<file path="src/rtl/button_conditioner_pkg.sv">
// button_conditioner_pkg: shared vending channel indices and debounce defaults
package button_conditioner_pkg;
  localparam int BTN_BUY = 0;
  localparam int BTN_QUARTER = 1;
  localparam int BTN_DOLLAR = 2;
  localparam int N_BTN_DEFAULT = 3;
  localparam int DB_CYCLES_DEFAULT = 1000000;
endpackage

</file>
<file path="src/rtl/button_conditioner_if.sv">
// button_conditioner_if: raw buttons in, debounced levels and press pulses out
interface button_conditioner_if #(parameter int N_BTN = 3);
  logic [N_BTN-1:0] btn_raw;
  logic [N_BTN-1:0] btn_level;
  logic [N_BTN-1:0] btn_pulse;
  logic busy;
  modport master (output btn_raw, input btn_level, btn_pulse, busy);
  modport slave (input btn_raw, output btn_level, btn_pulse, busy);
endinterface

</file>
<file path="src/rtl/button_conditioner_btn_debounce_ch.sv">
// btn_debounce_ch: two-flop synchronizer plus counter debouncer for one button
module btn_debounce_ch #(
  parameter int DB_CYCLES = 1000000
) (
  input  logic clk,
  input  logic rst,
  input  logic raw,
  output logic stable
);
  localparam int CW = $clog2(DB_CYCLES);
  logic [1:0] sync_ff;
  logic [CW-1:0] cnt;
  logic done;
  assign done = (sync_ff[1] != stable) && (cnt == CW'(DB_CYCLES - 1));
  always_ff @(posedge clk or posedge rst) begin
    if (rst) begin
      sync_ff <= '0;
      cnt <= '0;
      stable <= 1'b0;
    end else begin
      sync_ff <= {sync_ff[0], raw};
      cnt <= (sync_ff[1] == stable || done) ? '0 : cnt + 1'b1;
      stable <= done ? sync_ff[1] : stable;
    end
  end
endmodule

</file>
<file path="src/rtl/button_conditioner.sv">
// button_conditioner: debounced buttons turned into serialized one-cycle press pulses
module button_conditioner
  import button_conditioner_pkg::*;
#(
  parameter int N_BTN = N_BTN_DEFAULT,
  parameter int DB_CYCLES = DB_CYCLES_DEFAULT
) (
  input logic clk,
  input logic rst,
  button_conditioner_if.slave bus
);
  logic [N_BTN-1:0] stable, stable_d, pending, grant, pending_nxt;
  genvar i;
  generate
    for (i = 0; i < N_BTN; i++) begin : g_ch
      btn_debounce_ch #(.DB_CYCLES(DB_CYCLES)) u_ch (
        .clk(clk),
        .rst(rst),
        .raw(bus.btn_raw[i]),
        .stable(stable[i])
      );
    end
  endgenerate
  assign bus.btn_level = stable;
  // lowest set bit wins; a new rise overrides a same-cycle clear
  always_comb begin
    grant = pending & (-pending);
    pending_nxt = (pending & ~grant) | (stable & ~stable_d);
  end
  always_ff @(posedge clk or posedge rst) begin
    if (rst) begin
      stable_d <= '0;
      pending <= '0;
      bus.btn_pulse <= '0;
      bus.busy <= 1'b0;
    end else begin
      stable_d <= stable;
      pending <= pending_nxt;
      bus.btn_pulse <= grant;
      bus.busy <= |pending_nxt;
    end
  end
endmodule

</file>
<file path="src/flat_wrapper.sv">
// flat-port wrapper written by rule: the top's interface ports become plain ports
module button_conditioner_flat import button_conditioner_pkg::*;
#(
  parameter int N_BTN = N_BTN_DEFAULT,
  parameter int DB_CYCLES = DB_CYCLES_DEFAULT
)
  (clk, rst, bus_btn_raw, bus_btn_level, bus_btn_pulse, bus_busy);
  button_conditioner_if #(.N_BTN(N_BTN)) bus_i ();
  input logic clk;
  input logic rst;
  input wire logic [$bits(bus_i.btn_raw)-1:0] bus_btn_raw;
  output wire logic [$bits(bus_i.btn_level)-1:0] bus_btn_level;
  output wire logic [$bits(bus_i.btn_pulse)-1:0] bus_btn_pulse;
  output wire logic [$bits(bus_i.busy)-1:0] bus_busy;
  assign bus_i.btn_raw = bus_btn_raw;
  assign bus_btn_level = bus_i.btn_level;
  assign bus_btn_pulse = bus_i.btn_pulse;
  assign bus_busy = bus_i.busy;
  button_conditioner #(.N_BTN(N_BTN), .DB_CYCLES(DB_CYCLES)) u_core (.clk(clk), .rst(rst), .bus(bus_i));
endmodule
</file>
<file path="config.mk">
export PLATFORM = asap7
export DESIGN_NAME = button_conditioner_flat
export DESIGN_NICKNAME = d
export VERILOG_FILES = /design/src/rtl/button_conditioner_pkg.sv /design/src/rtl/button_conditioner_if.sv /design/src/rtl/button_conditioner_btn_debounce_ch.sv /design/src/rtl/button_conditioner.sv /design/src/flat_wrapper.sv
export SDC_FILE = /design/constraint.sdc
export NUM_CORES = 1
export LEC_CHECK = 0
export ABC_CLOCK_PERIOD_IN_PS = 410
export BUFFER_PORTS_ARGS = -buffer_cell BUFx2_ASAP7_75t_R
export CORE_MARGIN = 2
export CORE_UTILIZATION = 55
export CORNER = TC
export CTS_CLUSTER_SIZE = 24
export DETAILED_ROUTE_END_ITERATION = 12
export GPL_TIMING_DRIVEN = 0
export MAX_ROUTING_LAYER = M5
export PLACE_DENSITY = 0.74
export SKIP_CTS_REPAIR_TIMING = 1
export SYNTH_ARGS = -nofsm -noshare
export SYNTH_HDL_FRONTEND = slang
export SYNTH_HIERARCHICAL = 1
export SYNTH_MINIMUM_KEEP_SIZE = 0
export SYNTH_SLANG_ARGS = --single-unit
</file>
<file path="constraint.sdc">
# times in ps, capacitances in fF
create_clock -name clk -period 410 [get_ports clk]
set_input_delay 61.5 -clock clk [delete_from_list [all_inputs] [get_ports clk]]
set_output_delay 61.5 -clock clk [all_outputs]
set_load 3 [all_outputs]
</file>
<file path="asap7_excerpts/config.mk">
# From asap7/config.mk (excerpt)
# A value set with ?= is a default, which the design's own settings replace.
export DONT_USE_CELLS          = *x1p*_ASAP7* *xp*_ASAP7*
export DONT_USE_CELLS          += SDF* ICG*
export IO_PLACER_H             ?= M4
export IO_PLACER_V             ?= M5
export MIN_ROUTING_LAYER       ?= M2
export MIN_CLK_ROUTING_LAYER   ?= M4
export MAX_ROUTING_LAYER       ?= M7
</file>
<file path="asap7_excerpts/tech.lef">
# From asap7/lef/asap7_tech_1x_201209.lef (excerpt)
LAYER M1
  TYPE ROUTING ;
  DIRECTION VERTICAL ;
  PITCH 0.036 ;
  WIDTH 0.018 ;
END M1
LAYER M2
  TYPE ROUTING ;
  DIRECTION HORIZONTAL ;
  WIDTH 0.018 ;
  PITCH 0.045 0.036 ;
END M2
LAYER M3
  TYPE ROUTING ;
  DIRECTION VERTICAL ;
  PITCH 0.036 ;
  WIDTH 0.018 ;
END M3
LAYER M4
  TYPE ROUTING ;
  DIRECTION HORIZONTAL ;
  PITCH 0.048 ;
  WIDTH 0.024 ;
END M4
LAYER M5
  TYPE ROUTING ;
  DIRECTION VERTICAL ;
  PITCH 0.048 ;
  WIDTH 0.024 ;
END M5
LAYER M6
  TYPE ROUTING ;
  DIRECTION HORIZONTAL ;
  PITCH 0.064 ;
  WIDTH 0.032 ;
END M6
LAYER M7
  TYPE ROUTING ;
  DIRECTION VERTICAL ;
  PITCH 0.064 ;
  WIDTH 0.032 ;
  TYPE ROUTING ;
  DIRECTION VERTICAL ;
END M7
# From asap7/lef/asap7sc7p5t_28_R_1x_220121a.lef (excerpt)
SITE asap7sc7p5t
  CLASS CORE ;
  SIZE 0.054 BY 0.270 ;
END asap7sc7p5t
</file>
<file path="asap7_excerpts/setRC.tcl">
# From asap7/setRC.tcl (excerpt)
# Resistance in kohm and capacitance in fF, per um of wire. Final timing uses extracted values instead.
set_layer_rc -layer M2 -resistance 4.62311E-02 -capacitance 1.84542E-01
set_layer_rc -layer M3 -resistance 3.63251E-02 -capacitance 1.53955E-01
set_layer_rc -layer M4 -resistance 2.03083E-02 -capacitance 1.89434E-01
set_layer_rc -layer M5 -resistance 1.93005E-02 -capacitance 1.71593E-01
set_layer_rc -layer M6 -resistance 1.18619E-02 -capacitance 1.76146E-01
set_layer_rc -layer M7 -resistance 1.25311E-02 -capacitance 1.47030E-01
set_wire_rc -signal -resistance 3.23151E-02 -capacitance 1.73323E-01
set_wire_rc -clock -resistance 5.13971E-02 -capacitance 1.44549E-01
</file>
<file path="asap7_excerpts/cells.lib">
/* Parts of the Liberty data used for synthesis and timing (excerpt, values as in the source).
   Cells: for some kinds of gate, the type with the most instances after synthesis (run 1). Some
   cells of the worst setup path after synthesis (run 1) are included. Some of that path's arcs have
   their delay table, with only the index points near the path's slews and loads. All files have the
   units and conditions of the first. Other cells, attributes and tables are omitted. */
/* asap7/lib/NLDM/asap7sc7p5t_INVBUF_RVT_TT_nldm_220122.lib.gz */
library (asap7sc7p5t_INVBUF_RVT_TT_nldm_211120) {
  delay_model : table_lookup;
  capacitive_load_unit (1,ff);
  leakage_power_unit : "1pW";
  time_unit : "1ps";
  voltage_unit : "1V";
  nom_temperature : 25;
  nom_voltage : 0.7;
  operating_conditions (PVT_0P7V_25C) {
    process : 1;
    temperature : 25;
    voltage : 0.7;
  }
  lu_table_template (delay_template_7x7_x1) {
    variable_1 : input_net_transition;
    variable_2 : total_output_net_capacitance;
  }
  cell (BUFx2_ASAP7_75t_R) {
    area : 0.0729;
    pin (Y) {
      direction : output;
      function : "A";
      timing () {
        related_pin : "A";
        timing_sense : positive_unate;
        timing_type : combinational;
        cell_fall (delay_template_7x7_x1) {
          index_1 ("5, 10, 20");
          index_2 ("5.76, 11.52");
          values ( \
            "26.7805, 36.4587", \
            "28.4881, 38.1668", \
            "32.0155, 41.7962" \
          );
        }
      }
    }
    pin (A) {
      direction : input;
      capacitance : 0.534279;
    }
  }
  cell (BUFx3_ASAP7_75t_R) {
    area : 0.08748;
    pin (Y) {
      direction : output;
      function : "A";
      timing () {
        related_pin : "A";
        timing_sense : positive_unate;
        timing_type : combinational;
        cell_fall (delay_template_7x7_x1) {
          index_1 ("10, 20");
          index_2 ("2.88, 5.76, 11.52");
          values ( \
            "20.5664, 24.3236, 30.9962", \
            "24.2364, 27.9728, 34.4761" \
          );
        }
      }
    }
    pin (A) {
      direction : input;
      capacitance : 0.62959;
    }
  }
  cell (INVx1_ASAP7_75t_R) {
    area : 0.04374;
    leakage_power () {
      value : 51.1588;
    }
    pin (Y) {
      direction : output;
      function : "!A";
    }
    pin (A) {
      direction : input;
      capacitance : 0.619928;
    }
  }
}
/* asap7/lib/NLDM/asap7sc7p5t_OA_RVT_TT_nldm_211120.lib.gz */
library (asap7sc7p5t_OA_RVT_TT_nldm_211120) {
  lu_table_template (delay_template_7x7_x1) {
    variable_1 : input_net_transition;
    variable_2 : total_output_net_capacitance;
  }
  cell (OAI21x1_ASAP7_75t_R) {
    area : 0.11664;
    pin (Y) {
      direction : output;
      function : "(!A1 * !A2) + (!B)";
      timing () {
        related_pin : "A1";
        timing_sense : negative_unate;
        timing_type : combinational;
        cell_rise (delay_template_7x7_x1) {
          index_1 ("10, 20, 40");
          index_2 ("0.72, 1.44, 2.88");
          values ( \
            "11.8486, 14.727, 20.4185", \
            "14.9952, 18.023, 23.7343", \
            "19.4931, 23.4895, 30.292" \
          );
        }
      }
    }
    pin (A1) {
      direction : input;
      capacitance : 1.1124;
    }
    pin (A2) {
      direction : input;
      capacitance : 0.952497;
    }
    pin (B) {
      direction : input;
      capacitance : 1.25069;
    }
  }
}
/* asap7/lib/NLDM/asap7sc7p5t_SEQ_RVT_TT_nldm_220123.lib */
library (asap7sc7p5t_SEQ_RVT_TT_nldm_220123) {
  lu_table_template (delay_template_7x7) {
    variable_1 : input_net_transition;
    variable_2 : total_output_net_capacitance;
  }
  cell (DFFASRHQNx1_ASAP7_75t_R) {
    area : 0.37908;
    leakage_power () {
      value : 288.555;
    }
    pin (QN) {
      direction : output;
      function : "IQN";
      timing () {
        related_pin : "CLK";
        timing_sense : non_unate;
        timing_type : rising_edge;
        cell_fall (delay_template_7x7) {
          index_1 ("5, 10");
          index_2 ("1.44, 2.88, 5.76");
          values ( \
            "58.133, 67.2161, 80.6453", \
            "59.8579, 68.9454, 82.3745" \
          );
        }
      }
    }
    pin (CLK) {
      direction : input;
      capacitance : 0.462899;
    }
    pin (D) {
      direction : input;
      capacitance : 0.561679;
    }
    pin (RESETN) {
      direction : input;
      capacitance : 0.73979;
    }
    pin (SETN) {
      direction : input;
      capacitance : 1.07945;
    }
    ff (IQN,IQNN) {
      clear : "!SETN";
      clocked_on : "CLK";
      next_state : "!D";
      preset : "!RESETN";
    }
  }
}
/* asap7/lib/NLDM/asap7sc7p5t_SIMPLE_RVT_TT_nldm_211120.lib.gz */
library (asap7sc7p5t_SIMPLE_RVT_TT_nldm_211120) {
  lu_table_template (delay_template_7x7_x1) {
    variable_1 : input_net_transition;
    variable_2 : total_output_net_capacitance;
  }
  cell (AND4x1_ASAP7_75t_R) {
    area : 0.10206;
    leakage_power () {
      value : 92.1278;
    }
    pin (Y) {
      direction : output;
      function : "(A * B * C * D)";
    }
    pin (A) {
      direction : input;
      capacitance : 0.59462;
    }
    pin (B) {
      direction : input;
      capacitance : 0.552521;
    }
    pin (C) {
      direction : input;
      capacitance : 0.549304;
    }
    pin (D) {
      direction : input;
      capacitance : 0.567779;
    }
  }
  cell (AND4x2_ASAP7_75t_R) {
    area : 0.11664;
    pin (Y) {
      direction : output;
      function : "(A * B * C * D)";
      timing () {
        related_pin : "D";
        timing_sense : positive_unate;
        timing_type : combinational;
        cell_rise (delay_template_7x7_x1) {
          index_1 ("10, 20, 40");
          index_2 ("1.44, 2.88");
          values ( \
            "36.7973, 41.5265", \
            "38.3768, 43.1163", \
            "41.1233, 45.8647" \
          );
        }
      }
    }
    pin (A) {
      direction : input;
      capacitance : 0.594102;
    }
    pin (B) {
      direction : input;
      capacitance : 0.551155;
    }
    pin (C) {
      direction : input;
      capacitance : 0.548683;
    }
    pin (D) {
      direction : input;
      capacitance : 0.565816;
    }
  }
  cell (NAND2x1_ASAP7_75t_R) {
    area : 0.08748;
    leakage_power () {
      value : 91.2355;
    }
    pin (Y) {
      direction : output;
      function : "(!A) + (!B)";
    }
    pin (A) {
      direction : input;
      capacitance : 0.990183;
    }
    pin (B) {
      direction : input;
      capacitance : 0.990331;
    }
  }
  cell (OR3x1_ASAP7_75t_R) {
    area : 0.08748;
    pin (Y) {
      direction : output;
      function : "(A) + (B) + (C)";
      timing () {
        related_pin : "A";
        timing_sense : positive_unate;
        timing_type : combinational;
        cell_fall (delay_template_7x7_x1) {
          index_1 ("5, 10, 20, 40");
          index_2 ("0.72, 1.44");
          values ( \
            "25.7458, 29.3404", \
            "26.7856, 30.3813", \
            "29.6559, 33.2429", \
            "35.1281, 38.7962" \
          );
        }
      }
    }
    pin (A) {
      direction : input;
      capacitance : 0.591509;
    }
    pin (B) {
      direction : input;
      capacitance : 0.553062;
    }
    pin (C) {
      direction : input;
      capacitance : 0.553348;
    }
  }
  cell (OR4x1_ASAP7_75t_R) {
    area : 0.10206;
    pin (Y) {
      direction : output;
      function : "(A) + (B) + (C) + (D)";
      timing () {
        related_pin : "A";
        timing_sense : positive_unate;
        timing_type : combinational;
        cell_fall (delay_template_7x7_x1) {
          index_1 ("40, 80");
          index_2 ("0.72, 1.44");
          values ( \
            "40.6072, 44.657", \
            "49.3428, 53.5045" \
          );
        }
      }
    }
    pin (A) {
      direction : input;
      capacitance : 0.596175;
    }
    pin (B) {
      direction : input;
      capacitance : 0.551855;
    }
    pin (C) {
      direction : input;
      capacitance : 0.547777;
    }
    pin (D) {
      direction : input;
      capacitance : 0.567232;
    }
  }
}
</file>
Use of the excerpt's cells after synthesis (run 1)
cells by type
  cell type                      number  area (µm²)
  DFFASRHQNx1                    79      29.947
  INVx1                          43      1.881
  NAND2x1                        33      2.887
  AND4x1                         27      2.756
  OR4x1                          27      2.756
  OR3x1                          27      2.362
  OAI21x1                        21      2.449
  AND4x2                         18      2.100
  BUFx2                          9       0.656
  BUFx3                          3       0.262
  types not in the excerpt (18)  101     11.504
  all cells                      388     59.559

Cell delays on the worst setup path before layout (run 1)
No wires, ideal clock.

start of the path
  path type = reg2reg
  clock arrival at the launching flip-flop = 0.0 ps

arcs
  cell type    timing arc  transitions  input slew (ps)  load capacitance (fF)  arc delay (ps)
  DFFASRHQNx1  CLK->QN     rise->fall   0.0              4.30                   72.1
  OR4x1        A->Y        fall->fall   47.2             0.63                   41.7
  BUFx3        A->Y        fall->fall   13.9             6.80                   26.9
  OR3x1        A->Y        fall->fall   19.8             1.08                   31.4
  BUFx2        A->Y        fall->fall   15.0             7.99                   34.0
  OAI21x1      A1->Y       fall->rise   30.9             0.57                   16.7
  AND4x2       D->Y        rise->rise   18.6             0.56                   35.3

end of the path
  arrival time = 258.1 ps
  data required time = 388.2 ps
  slack = 130.1 ps

==> results of run 1 <==
==> routing by layer <==
layer / vias up / track usage [%]
M7: - / -
M3: 163 / 11.6
M6: 0 / -
M1: 1498 / -
M2: 2240 / 13.6
M4: 14 / 1.52
M5: 0 / 1.75
==> worst max-delay path by stage <==
stage,start,to,slack (ps),depth (start not counted)
2_1_floorplan,u_core/g_ch[0].u_ch/cnt[0],u_core/g_ch[0].u_ch/cnt[16],130,6
3_3_place_gp,u_core/g_ch[0].u_ch/cnt[0],u_core/g_ch[0].u_ch/cnt[15],115,6
3_5_place_dp,u_core/g_ch[0].u_ch/cnt[0],u_core/g_ch[0].u_ch/cnt[15],113,6
4_1_cts,u_core/g_ch[0].u_ch/cnt[0],u_core/g_ch[0].u_ch/cnt[15],105,6
5_1_grt,u_core/g_ch[0].u_ch/cnt[0],u_core/g_ch[0].u_ch/cnt[15],96,6
6_report,u_core/g_ch[0].u_ch/cnt[0],u_core/g_ch[0].u_ch/cnt[15],101,6
==> power by group through the flow <==
stage	combinational, mW	clock [mW]	sequential, mW
after CTS	0.0198	0.127	0.136
after global routing	0.0225	0.136	0.136
final	0.0208	0.125	0.136
after detailed placement	0.0197	0	0.141
after floorplan	0.0171	0	0.141
after global placement	0.0196	0	0.141
==> stage by stage <==
stage / setup WS, ps / cells
finish: 101 / 570
detailed placement: 113 / 548
global placement: 115 / 548
floorplan: 130 / 463
CTS: 105 / 564
global route: 96.0 / 570
==> sequential cells by signal (all words and copies together) (netlist names) <==
register / count
u_core/bus.btn_pulse: 3
u_core/bus.busy: 1
u_core/g_ch.u_ch/cnt: 60
u_core/g_ch.u_ch/stable: 3
u_core/g_ch.u_ch/sync_ff: 6
u_core/pending: 3
u_core/stable_d: 3
==> critical path, cell delays in order (launching register included) <==
cell	delay (ps)
DFFASRHQNx1_ASAP7_75t_R	89
OR4x1_ASAP7_75t_R	44
BUFx3_ASAP7_75t_R	28
OR3x1_ASAP7_75t_R	34
BUFx2_ASAP7_75t_R	35
OAI21x1_ASAP7_75t_R	20
AND4x2_ASAP7_75t_R	37
==> cell families after synthesis <==
group	Yosys count
other	4
buffers and inverters	61
AOI/OAI and AO/OA	31
DFF	79
xor gates and xnor gates	12
and+or+nand+nor	201
==> cell type report <==
| class | count | share of cell area [%] |
|---|---|---|
| clock buffers | 10 | 1.27 |
| flip-flops and latches | 79 | 44.3 |
| well taps | 74 | 3.19 |
| repair buffers | 17 | 1.83 |
| plain buffers | 18 | 3.17 |
| tie cells | 79 | 5.11 |
| clock inverters | 6 | 0.776 |
| multi-input cells | 244 | 37.6 |
| inverters | 43 | 2.78 |
==> cell usage after synthesis <==
| cell | instances |
|---|---|
| DFFASRHQNx1_ASAP7_75t_R | 79 |
| BUFx3_ASAP7_75t_R | 3 |
| BUFx2_ASAP7_75t_R | 9 |
| XOR2x2_ASAP7_75t_R | 9 |
| AND3x1_ASAP7_75t_R | 19 |
| AO21x1_ASAP7_75t_R | 3 |
| AND2x2_ASAP7_75t_R | 2 |
| OR4x1_ASAP7_75t_R | 27 |
| XNOR2x2_ASAP7_75t_R | 3 |
| OR2x2_ASAP7_75t_R | 17 |
| OR5x1_ASAP7_75t_R | 6 |
| NOR2x1_ASAP7_75t_R | 11 |
| NAND2x1_ASAP7_75t_R | 33 |
| AND4x2_ASAP7_75t_R | 18 |
| INVx1_ASAP7_75t_R | 43 |
| OR5x2_ASAP7_75t_R | 1 |
| AND4x1_ASAP7_75t_R | 27 |
| AO31x2_ASAP7_75t_R | 3 |
| AOI21x1_ASAP7_75t_R | 4 |
| AND2x4_ASAP7_75t_R | 1 |
| OAI21x1_ASAP7_75t_R | 21 |
| BUFx12f_ASAP7_75t_R | 3 |
| AND3x2_ASAP7_75t_R | 3 |
| NOR3x1_ASAP7_75t_R | 3 |
| OR3x1_ASAP7_75t_R | 27 |
| TIEHIx1_ASAP7_75t_R | 4 |
| BUFx6f_ASAP7_75t_R | 3 |
| AND5x1_ASAP7_75t_R | 6 |
==> flow_metrics.env, run 1 <==
export IMPL_area_taken_by_multi_input_logic_gates_um2=25.4
export IMPL_reg2regPathDepth=6
export IMPL_synth_fa_ha_area_share_pct=0
export IMPL_cp_max_fo=10
export IMPL_tns_ps=0
export IMPL_report_final_slew_viol_count=0
export IMPL_post_synth_top_area_cell="DFFASRHQNx1_ASAP7_75t_R"
export IMPL_ys_warnings_count=36
export IMPL_cap_viol_max_count=0
export IMPL_layout_cells_most_common_list="79 x DFFASRHQNx1_ASAP7_75t_R, 79 x TIEHIx1_ASAP7_75t_R, 43 x INVx1_ASAP7_75t_R"
export IMPL_p_int_mw=0.178
export IMPL_status="finished, final reports clean"
export IMPL_cts_tree="done"
export IMPL_initial_utilization_pct=57.8
export IMPL_avgViaCountPerCell=6.87
export IMPL_ctsRootBufferMaster="BUFx2_ASAP7_75t_R"
export IMPL_placement_cell_area_um2=65.8
export IMPL_power_ir_vdd_worst_mv=1.86
export IMPL_post_synth_and_or_nand_nor_area_fraction_pct=32.9
export IMPL_critPathLaunchType="register"
export IMPL_utilization_pct=65.6
export IMPL_p_leak_nw=46.2
export IMPL_fp_row_count=37
export IMPL_yosys_area_share_xor_xnor_pct=3.23
export IMPL_grt_first_pass_wirelength_um=1640
export IMPL_worst_endpoint_required_ps=460
export IMPL_post_dp_hpwl_um=694
export IMPL_p_seq_share_pct=48.2
export IMPL_globalRouteTotalUtil_pct=7.61
export IMPL_finalNetCount=496
export IMPL_timing_final_setup_violations=0
export IMPL_rrSetupSlack_ps=101
export IMPL_cp_arrival_ps=358
export IMPL_post_synth_cell_area_avg_um2=0.154
export IMPL_gpl_final_weighted_congestion=0.569
export IMPL_comb_power_share_pct=7.4
export IMPL_detail_route_first_pass_iterations=4
export IMPL_p_total_mw=0.282
export IMPL_cts_htree_levels=3
export IMPL_via_count=3915
export IMPL_synth_top_cells_by_area="DFFASRHQNx1_ASAP7_75t_R 50%, NAND2x1_ASAP7_75t_R 4.8%, AND4x1_ASAP7_75t_R 4.6%, OR4x1_ASAP7_75t_R 4.6%, OAI21x1_ASAP7_75t_R 4.1%"
export IMPL_layout_cell_area_non_filler_um2=67.6
export IMPL_relative_contribution_of_the_clock_network_to_total_power_pct=44.4
export IMPL_number_of_input_and_output_port_buffers_inserted=11
export IMPL_finalHoldViolCount=0
export IMPL_drc=0
export IMPL_core_um2=103
export IMPL_power_per_cell_area_mw_per_mm2=4170
export IMPL_antenna_cells_inserted=0
export IMPL_clk_pin_slew_worst_paths_ps=43
export IMPL_switching_share_pct=36.8
export IMPL_slew_headroom_pct=37.5
export IMPL_fp_dieH_um=14.4
export IMPL_layout_min_cycle_time_ps=309
export IMPL_postSynthCellCount=388
export IMPL_critical_path_reg2reg_endpoint="u_core/g_ch[0].u_ch/cnt[15]"
export IMPL_detailroute_wirelength_m3_um=499
export IMPL_total_die_area_um2=208
export IMPL_synth_comb_area_leader="simple AND/OR/NAND/NOR gates"
export IMPL_final_hold_slack_ps=9.85
export IMPL_post_synth_instance_area_um2=59.6
export IMPL_detail_route_wl_per_cell_um=1.71
export IMPL_num_fill_cells=551
export IMPL_design_portCount=12
export IMPL_worst_slew_pin_slew_ps=200
export IMPL_synth_compound_area_share_pct=6.51
export IMPL_grt_start_max_net_pins=24
export IMPL_max_clock_freq_ghz=3.24
export IMPL_cts_sinks=79
export IMPL_grt_setup_unrepaired="no"
export IMPL_area_delta_synth_final_pct=13.5
export IMPL_sequential_cell_area_um2=29.9
export IMPL_dieWidth_um=14.4
export IMPL_hp_class="in -> async"
export IMPL_finalWirelength_um=977
export IMPL_total_switching_power_mw=0.104
export IMPL_fin_worst_skew_ps=6.90
export IMPL_wl_m2_um=396
export IMPL_criticalPathCategory="reg -> reg"
export IMPL_first_global_vias=3491
export IMPL_end_kind="register"
export IMPL_grt_ovfl_total=0
export IMPL_ys_seq_elements=79
export IMPL_deepest_clock_path_buffer_count=2
export IMPL_final_layout_size_suffix_gt1_share_pct=21.8
export IMPL_reg2reg_from="u_core/g_ch[0].u_ch/cnt[0]"
export IMPL_route_top_layer_used="M5"
export IMPL_detail_route_iter0_violations=133
export IMPL_cts_buffers=9
export IMPL_synth_top_area_share_pct=50.3
export IMPL_m4_wirelength_um=63
export IMPL_clock_latency_ps=68
export IMPL_layout_worst_path_cycle_share_pct=75.3
export IMPL_synth_sequential_area_ratio_pct=50.3
export IMPL_ant_nets=0
export IMPL_post_synth_num_cell_types=28
No activity file was read; power rests on OpenSTA's default activity.
==> run 2, diff against run 1 <==
--- a/config.mk
+++ b/config.mk
@@ -5,7 +5,7 @@
 export SDC_FILE = /design/constraint.sdc
 export NUM_CORES = 1
 export LEC_CHECK = 0
-export ABC_CLOCK_PERIOD_IN_PS = 410
+export ABC_CLOCK_PERIOD_IN_PS = 300
 export BUFFER_PORTS_ARGS = -buffer_cell BUFx2_ASAP7_75t_R
 export CORE_MARGIN = 2
 export CORE_UTILIZATION = 55
==> constraint.sdc (replaced) <==
# times in ps, capacitances in fF
create_clock -name clk -period 300 [get_ports clk]
set_input_delay 45 -clock clk [delete_from_list [all_inputs] [get_ports clk]]
set_output_delay 45 -clock clk [all_outputs]
set_load 3 [all_outputs]
==> run 2 against run 1 <==
Maximum frequency up 5.4%. Combinational power up 66%. Hold slack better by 0.41 ps. Register-to-register slack worse by 94 ps. Critical endpoint is now u_core/g_ch[1].u_ch/cnt[17]. Final cell count up 3.9%. Utilization up 1.9 points. First-iteration DRC count down 13%. Sequential cell count unchanged. Non-clock buffer count up 22. Die area unchanged. Wire length up 1.7%. Count of clock-buffer cells in the layout unchanged.
==> flow_metrics.env, run 2 (synthesis gave the netlist of run 1 again) <==
export IMPL_cts_htree_levels=3
export IMPL_status="finished, final reports clean"
export IMPL_timing_critical_path_cells="OR4x1 -> OR3x1 -> BUFx2 -> OAI21x1 -> AND4x2"
export IMPL_power_ir_vdd_worst_mv=2.54
export IMPL_detail_route_iter0_violations=116
export IMPL_clock_latency_ps=68
export IMPL_cts_sinks=79
export IMPL_worst_slew_pin_slew_ps=202
export IMPL_design_portCount=12
export IMPL_first_global_vias=3491
export IMPL_layout_worst_path_cycle_share_pct=97.6
export IMPL_tns_ps=0
export IMPL_via_count=3981
export IMPL_final_layout_size_suffix_gt1_share_pct=25.1
export IMPL_grt_ovfl_total=0
export IMPL_grt_first_pass_wirelength_um=1640
export IMPL_globalRouteTotalUtil_pct=7.61
export IMPL_ant_nets=0
export IMPL_antenna_cells_inserted=0
export IMPL_worst_endpoint_required_ps=349
export IMPL_p_total_mw=0.390
export IMPL_m4_wirelength_um=61
export IMPL_end_kind="register"
export IMPL_area_delta_synth_final_pct=16.8
export IMPL_power_per_cell_area_mw_per_mm2=5610
export IMPL_ctsRootBufferMaster="BUFx2_ASAP7_75t_R"
export IMPL_deepest_clock_path_buffer_count=2
export IMPL_globalRoutem2Util_pct=13.6
export IMPL_reg_top3="u_core/g_ch.u_ch/cnt (60), u_core/g_ch.u_ch/sync_ff (6)"
export IMPL_max_clock_freq_ghz=3.42
export IMPL_layout_cell_area_non_filler_um2=69.5
export IMPL_initial_utilization_pct=57.8
export IMPL_timing_final_setup_violations=0
export IMPL_detailroute_wirelength_m3_um=507
export IMPL_p_leak_nw=49.8
export IMPL_worst_path_max_delay_cell="DFFASRHQNx1_ASAP7_75t_R"
export IMPL_slowest_delay_ps=78
export IMPL_cts_tree="done"
export IMPL_cts_buffers=9
export IMPL_slew_headroom_pct=37.0
export IMPL_layout_setup_ws_ps=7.33
export IMPL_reg2regPathDepth=5
export IMPL_criticalPathCategory="reg -> reg"
export IMPL_fin_worst_skew_ps=6.66
export IMPL_dieWidth_um=14.4
export IMPL_final_cells=592
export IMPL_fp_row_count=37
export IMPL_placed_instances=548
export IMPL_fp_dieH_um=14.4
export IMPL_cap_viol_max_count=0
export IMPL_finalWirelength_um=994
export IMPL_detail_route_first_pass_iterations=4
export IMPL_detail_route_wl_per_cell_um=1.68
export IMPL_clk_pin_slew_worst_paths_ps=43
export IMPL_finalNetCount=518
export IMPL_cp_max_fo=10
export IMPL_detailedPlace_worstSlack_ps=2.57
export IMPL_critPathTopFamily="simple AND/OR/NAND/NOR gates"
export IMPL_largest_register="u_core/g_ch.u_ch/cnt"
export IMPL_grt_use_m3_pct=11.6
export IMPL_total_die_area_um2=208
export IMPL_drc=0
export IMPL_largest_register_ff_count=60
export IMPL_core_um2=103
export IMPL_timing_critical_path_depth=5
export IMPL_crit_path_buf_inv_count=1
export IMPL_avgViaCountPerCell=6.72
export IMPL_post_dp_hpwl_um=694
export IMPL_wl_m2_um=404
export IMPL_placement_cell_area_um2=65.8
export IMPL_layout_cells_most_common_list="79 x DFFASRHQNx1_ASAP7_75t_R, 79 x TIEHIx1_ASAP7_75t_R, 43 x INVx1_ASAP7_75t_R"
export IMPL_number_of_input_and_output_port_buffers_inserted=11
export IMPL_finalHoldViolCount=0
export IMPL_m4_track_demand_over_resource_in_global_routing_pct=1.52
export IMPL_cp_arrival_ps=342
export IMPL_layout_min_cycle_time_ps=293
export IMPL_gpl_final_weighted_congestion=0.569
export IMPL_hp_class="in -> async"
export IMPL_grt_start_max_net_pins=24
export IMPL_critPathLaunchType="register"
export IMPL_global_route_hottest_layer="M2"
export IMPL_report_final_slew_viol_count=0
==> run 2: changes by cell type in the layout (fill, tap and decap cells not counted) <==
cell / previous run / this run
BUFx4f_ASAP7_75t_R: 0 / 1
BUFx2_ASAP7_75t_R: 35 / 37
BUFx3_ASAP7_75t_R: 3 / 22
==> run 2: worst reg2reg max path: stages, from the launching register on <==
cell	delay (ps)
DFFASRHQNx1_ASAP7_75t_R	78
OR4x1_ASAP7_75t_R	63
OR3x1_ASAP7_75t_R	41
BUFx2_ASAP7_75t_R	36
OAI21x1_ASAP7_75t_R	20
AND4x2_ASAP7_75t_R	36
==> run 2: per-stage QoR <==
| stage | utilization [%] | hold WS [ps] |
|---|---|---|
| after global placement | 63.9 | 47.1 |
| after CTS | 65.2 | -33.2 |
| after floorplan | - | 34.6 |
| final | 67.5 | 10.3 |
| after detailed placement | 63.9 | 47.3 |
| after global routing | 67.5 | 4.07 |
==> run 2: where the power goes <==
part	leakage (nW)	internal [mW]	total, mW	switching, mW
clock	1.53	0.0544	0.171	0.117
combinational	36.8	0.0127	0.0345	0.0217
sequential	11.4	0.180	0.185	0.00433
total	49.8	0.248	0.390	0.143
==> run 2: path summary, 6_finish.rpt <==
path / slack, ps / start / end
worst max-delay path: 7 / u_core/g_ch[1].u_ch/cnt[5] / u_core/g_ch[1].u_ch/cnt[17]
worst min-delay path: 10 / rst / u_core/pending[1]
worst max register to register: 7 / u_core/g_ch[1].u_ch/cnt[5] / u_core/g_ch[1].u_ch/cnt[17]
worst min register to register: 41 / u_core/g_ch[0].u_ch/sync_ff[0] / u_core/g_ch[0].u_ch/sync_ff[1]
max in group asynchronous: 212 / rst / u_core/g_ch[1].u_ch/cnt[1]
min in group clk: 21 / bus_btn_raw[0] / u_core/g_ch[0].u_ch/sync_ff[0]
==> run 2: final cells by class <==
cell class,instances,area (µm²)
repair buffers,39,3.11
fillers,544,33.5
inverters,43,1.88
flip-flops and latches,79,29.9
well taps,74,2.16
plain buffers,18,2.20
clock inverters,6,0.525
multi-input cells,244,25.4
clock buffers,10,0.860
tie cells,79,3.46
==> run 2: metal layers <==
layer,share of wire [%],up-vias
M3,51,173
M7,0,-
M2,41,2251
M1,-,1542
M5,2.0,0
M4,6.1,15
M6,0,0
==> run 3, diff against run 2 <==
--- a/config.mk
+++ b/config.mk
@@ -5,16 +5,15 @@
 export SDC_FILE = /design/constraint.sdc
 export NUM_CORES = 1
 export LEC_CHECK = 0
-export ABC_CLOCK_PERIOD_IN_PS = 300
 export BUFFER_PORTS_ARGS = -buffer_cell BUFx2_ASAP7_75t_R
 export CORE_MARGIN = 2
-export CORE_UTILIZATION = 55
+export CORE_UTILIZATION = 40
 export CORNER = TC
 export CTS_CLUSTER_SIZE = 24
 export DETAILED_ROUTE_END_ITERATION = 12
 export GPL_TIMING_DRIVEN = 0
+export HOLD_SLACK_MARGIN = 6.0
 export MAX_ROUTING_LAYER = M5
-export PLACE_DENSITY = 0.74
 export SKIP_CTS_REPAIR_TIMING = 1
 export SYNTH_ARGS = -nofsm -noshare
 export SYNTH_HDL_FRONTEND = slang
==> run 3 against run 2 <==
Clock skew down 2.2 ps. Hold slack improved by 1.5 ps. Sequential share of layout area barely moved. Wire length up 4.2%. Via count fell by 0.40%. Setup slack got worse by 2.4 ps. Maximum frequency down 0.82%. Critical path depth is 1 higher. Sequential power barely moved. Non-clock buffer count is 11 lower.
==> flow_metrics.env, run 3 (synthesis gave the netlist of run 1 again) <==
export IMPL_status="finished, final reports clean"
export IMPL_largest_register_ff_count=60
export IMPL_layout_worst_path_cycle_share_pct=98.4
export IMPL_num_fill_cells=739
export IMPL_wl_m2_um=435
export IMPL_detail_route_first_pass_iterations=4
export IMPL_ctsRootBufferMaster="BUFx4_ASAP7_75t_R"
export IMPL_antenna_cells_inserted=0
export IMPL_final_hold_slack_ps=11.8
export IMPL_core_um2=144
export IMPL_worst_slew_pin_slew_ps=201
export IMPL_layout_setup_ws_ps=4.90
export IMPL_reg_top3="u_core/g_ch.u_ch/cnt (60), u_core/g_ch.u_ch/sync_ff (6)"
export IMPL_worstHoldPathCells=3
export IMPL_power_per_cell_area_mw_per_mm2=6250
export IMPL_final_layout_size_suffix_gt1_share_pct=23.5
export IMPL_worst_path_max_delay_cell="DFFASRHQNx1_ASAP7_75t_R"
export IMPL_deepest_clock_path_buffer_count=2
export IMPL_fin_worst_skew_ps=4.48
export IMPL_slowest_delay_ps=75
export IMPL_fp_dieH_um=16.2
export IMPL_area_delta_synth_final_pct=16.7
export IMPL_critPathLaunchType="register"
export IMPL_layout_cells_most_common_list="79 x DFFASRHQNx1_ASAP7_75t_R, 79 x TIEHIx1_ASAP7_75t_R, 43 x INVx1_ASAP7_75t_R"
export IMPL_post_dp_hpwl_um=722
export IMPL_finalWirelength_um=1040
export IMPL_largest_register="u_core/g_ch.u_ch/cnt"
export IMPL_max_clock_freq_ghz=3.39
export IMPL_design_portCount=12
export IMPL_fp_row_count=44
export IMPL_slew_headroom_pct=37.2
export IMPL_avgViaCountPerCell=6.66
export IMPL_grt_first_pass_wirelength_um=1720
export IMPL_sequential_cell_area_um2=29.9
export IMPL_cp_max_fo=10
export IMPL_drc=0
export IMPL_cp_arrival_ps=341
export IMPL_dieWidth_um=16.2
export IMPL_cap_viol_max_count=0
export IMPL_finalNetCount=507
export IMPL_p_total_mw=0.435
export IMPL_grt_setup_unrepaired="no"
export IMPL_initial_utilization_pct=41.3
export IMPL_grt_start_max_net_pins=24
export IMPL_cts_sinks=79
export IMPL_globalRouteTotalUtil_pct=6.45
export IMPL_detail_route_iter0_violations=112
export IMPL_timing_critical_path_cells="OR5x1 -> OR2x2 -> OR4x1 -> BUFx6f -> BUFx12f -> AOI21x1"
export IMPL_detailroute_wirelength_m3_um=519
export IMPL_timing_critical_path_depth=6
export IMPL_hp_class="in -> reg"
export IMPL_finalHoldViolCount=0
export IMPL_criticalPathCategory="reg -> reg"
export IMPL_rrSetupSlack_ps=5
export IMPL_detail_route_wl_per_cell_um=1.74
export IMPL_worst_endpoint_required_ps=346
export IMPL_p_leak_nw=48.8
export IMPL_grt_ovfl_total=0
export IMPL_layout_min_cycle_time_ps=295
export IMPL_report_final_slew_viol_count=0
export IMPL_cts_buffers=9
export IMPL_detailedPlace_worstSlack_ps=2.42
export IMPL_cts_tree="done"
export IMPL_tns_ps=0
export IMPL_cts_htree_levels=3
export IMPL_area_taken_by_multi_input_logic_gates_um2=25.4
export IMPL_ant_nets=0
export IMPL_clock_latency_ps=65
export IMPL_number_of_input_and_output_port_buffers_inserted=11
export IMPL_via_count=3965
export IMPL_gpl_final_weighted_congestion=0.573
export IMPL_timing_final_setup_violations=0
export IMPL_m4_wirelength_um=66
export IMPL_first_global_vias=3616
export IMPL_total_die_area_um2=263
export IMPL_critPathTopFamily="simple AND/OR/NAND/NOR gates"
export IMPL_crit_path_buf_inv_count=2
export IMPL_reg2regPathDepth=6
export IMPL_power_ir_vdd_worst_mv=2.39
export IMPL_clk_pin_slew_worst_paths_ps=24
export IMPL_end_kind="register"
[run 3: cell count changes in the layout (fill, tap and decap cells not counted)]
cell | previous run | this run
BUFx10_ASAP7_75t_R | 1 | 2
BUFx4_ASAP7_75t_R | 0 | 9
BUFx3_ASAP7_75t_R | 22 | 15
BUFx8_ASAP7_75t_R | 0 | 2
INVx4_ASAP7_75t_R | 2 | 1
BUFx4f_ASAP7_75t_R | 1 | 0
INVx5_ASAP7_75t_R | 2 | 0
INVx3_ASAP7_75t_R | 2 | 0
BUFx2_ASAP7_75t_R | 37 | 27
[run 3: layout make-up]
class                           instances  share of cell area (%)
Sequential cell                        79                    43.1
Multi-Input combinational cell        244                    36.5
Tie cell                               79                    4.97
Tap cell                               88                    3.69
Timing Repair Buffer                   28                    3.15
Buffer                                 18                    3.12
Inverter                               43                    2.70
Clock buffer                           15                    2.62
Clock inverter                          1                   0.126
[run 3: layer usage]
metal | global-route usage [%] | up-vias | part of all wire (%)
M7 | - | - | 0
M6 | - | 0 | 0
M5 | 1.08 | 0 | 1.4
M4 | 2.01 | 16 | 6.4
M3 | 9.98 | 148 | 50
M2 | 11.0 | 2281 | 42
M1 | - | 1520 | -
[run 3: through the flow]
step / std cells / utilization [%] / cell area, µm²
2_1_floorplan: 463 / - / 62.8
3_3_place_gp: 562 / 45.9 / 66.2
3_5_place_dp: 562 / 45.9 / 66.2
4_1_cts: 578 / 47.2 / 68.1
5_1_grt: 595 / 48.2 / 69.5
6_report: 595 / 48.2 / 69.5
[run 3: worst paths after layout]
kind,endpoint,startpoint
setup reg to reg,u_core/g_ch[0].u_ch/stable,u_core/g_ch[0].u_ch/cnt[4]
hold reg to reg,u_core/g_ch[0].u_ch/sync_ff[1],u_core/g_ch[0].u_ch/sync_ff[0]
min in group asynchronous,u_core/stable_d[1],rst
hold / removal,u_core/g_ch[0].u_ch/sync_ff[0],bus_btn_raw[0]
setup / recovery,u_core/g_ch[0].u_ch/stable,u_core/g_ch[0].u_ch/cnt[4]
max in group asynchronous,u_core/g_ch[1].u_ch/cnt[17],rst
[run 3: worst reg2reg max path, delay by kind of cell (launching register included)]
| family | cells | stage delay, ps |
|---|---|---|
| AND/OR/NAND/NOR | 3 | 142 |
| flip-flops | 1 | 75 |
| buffers and inverters | 2 | 48 |
| AO/OA/AOI/OAI | 1 | 13 |
[run 3: where the power goes]
part	internal, mW	switching, mW
clock network	0.112	0.104
registers	0.182	0.00474
logic	0.0114	0.0211
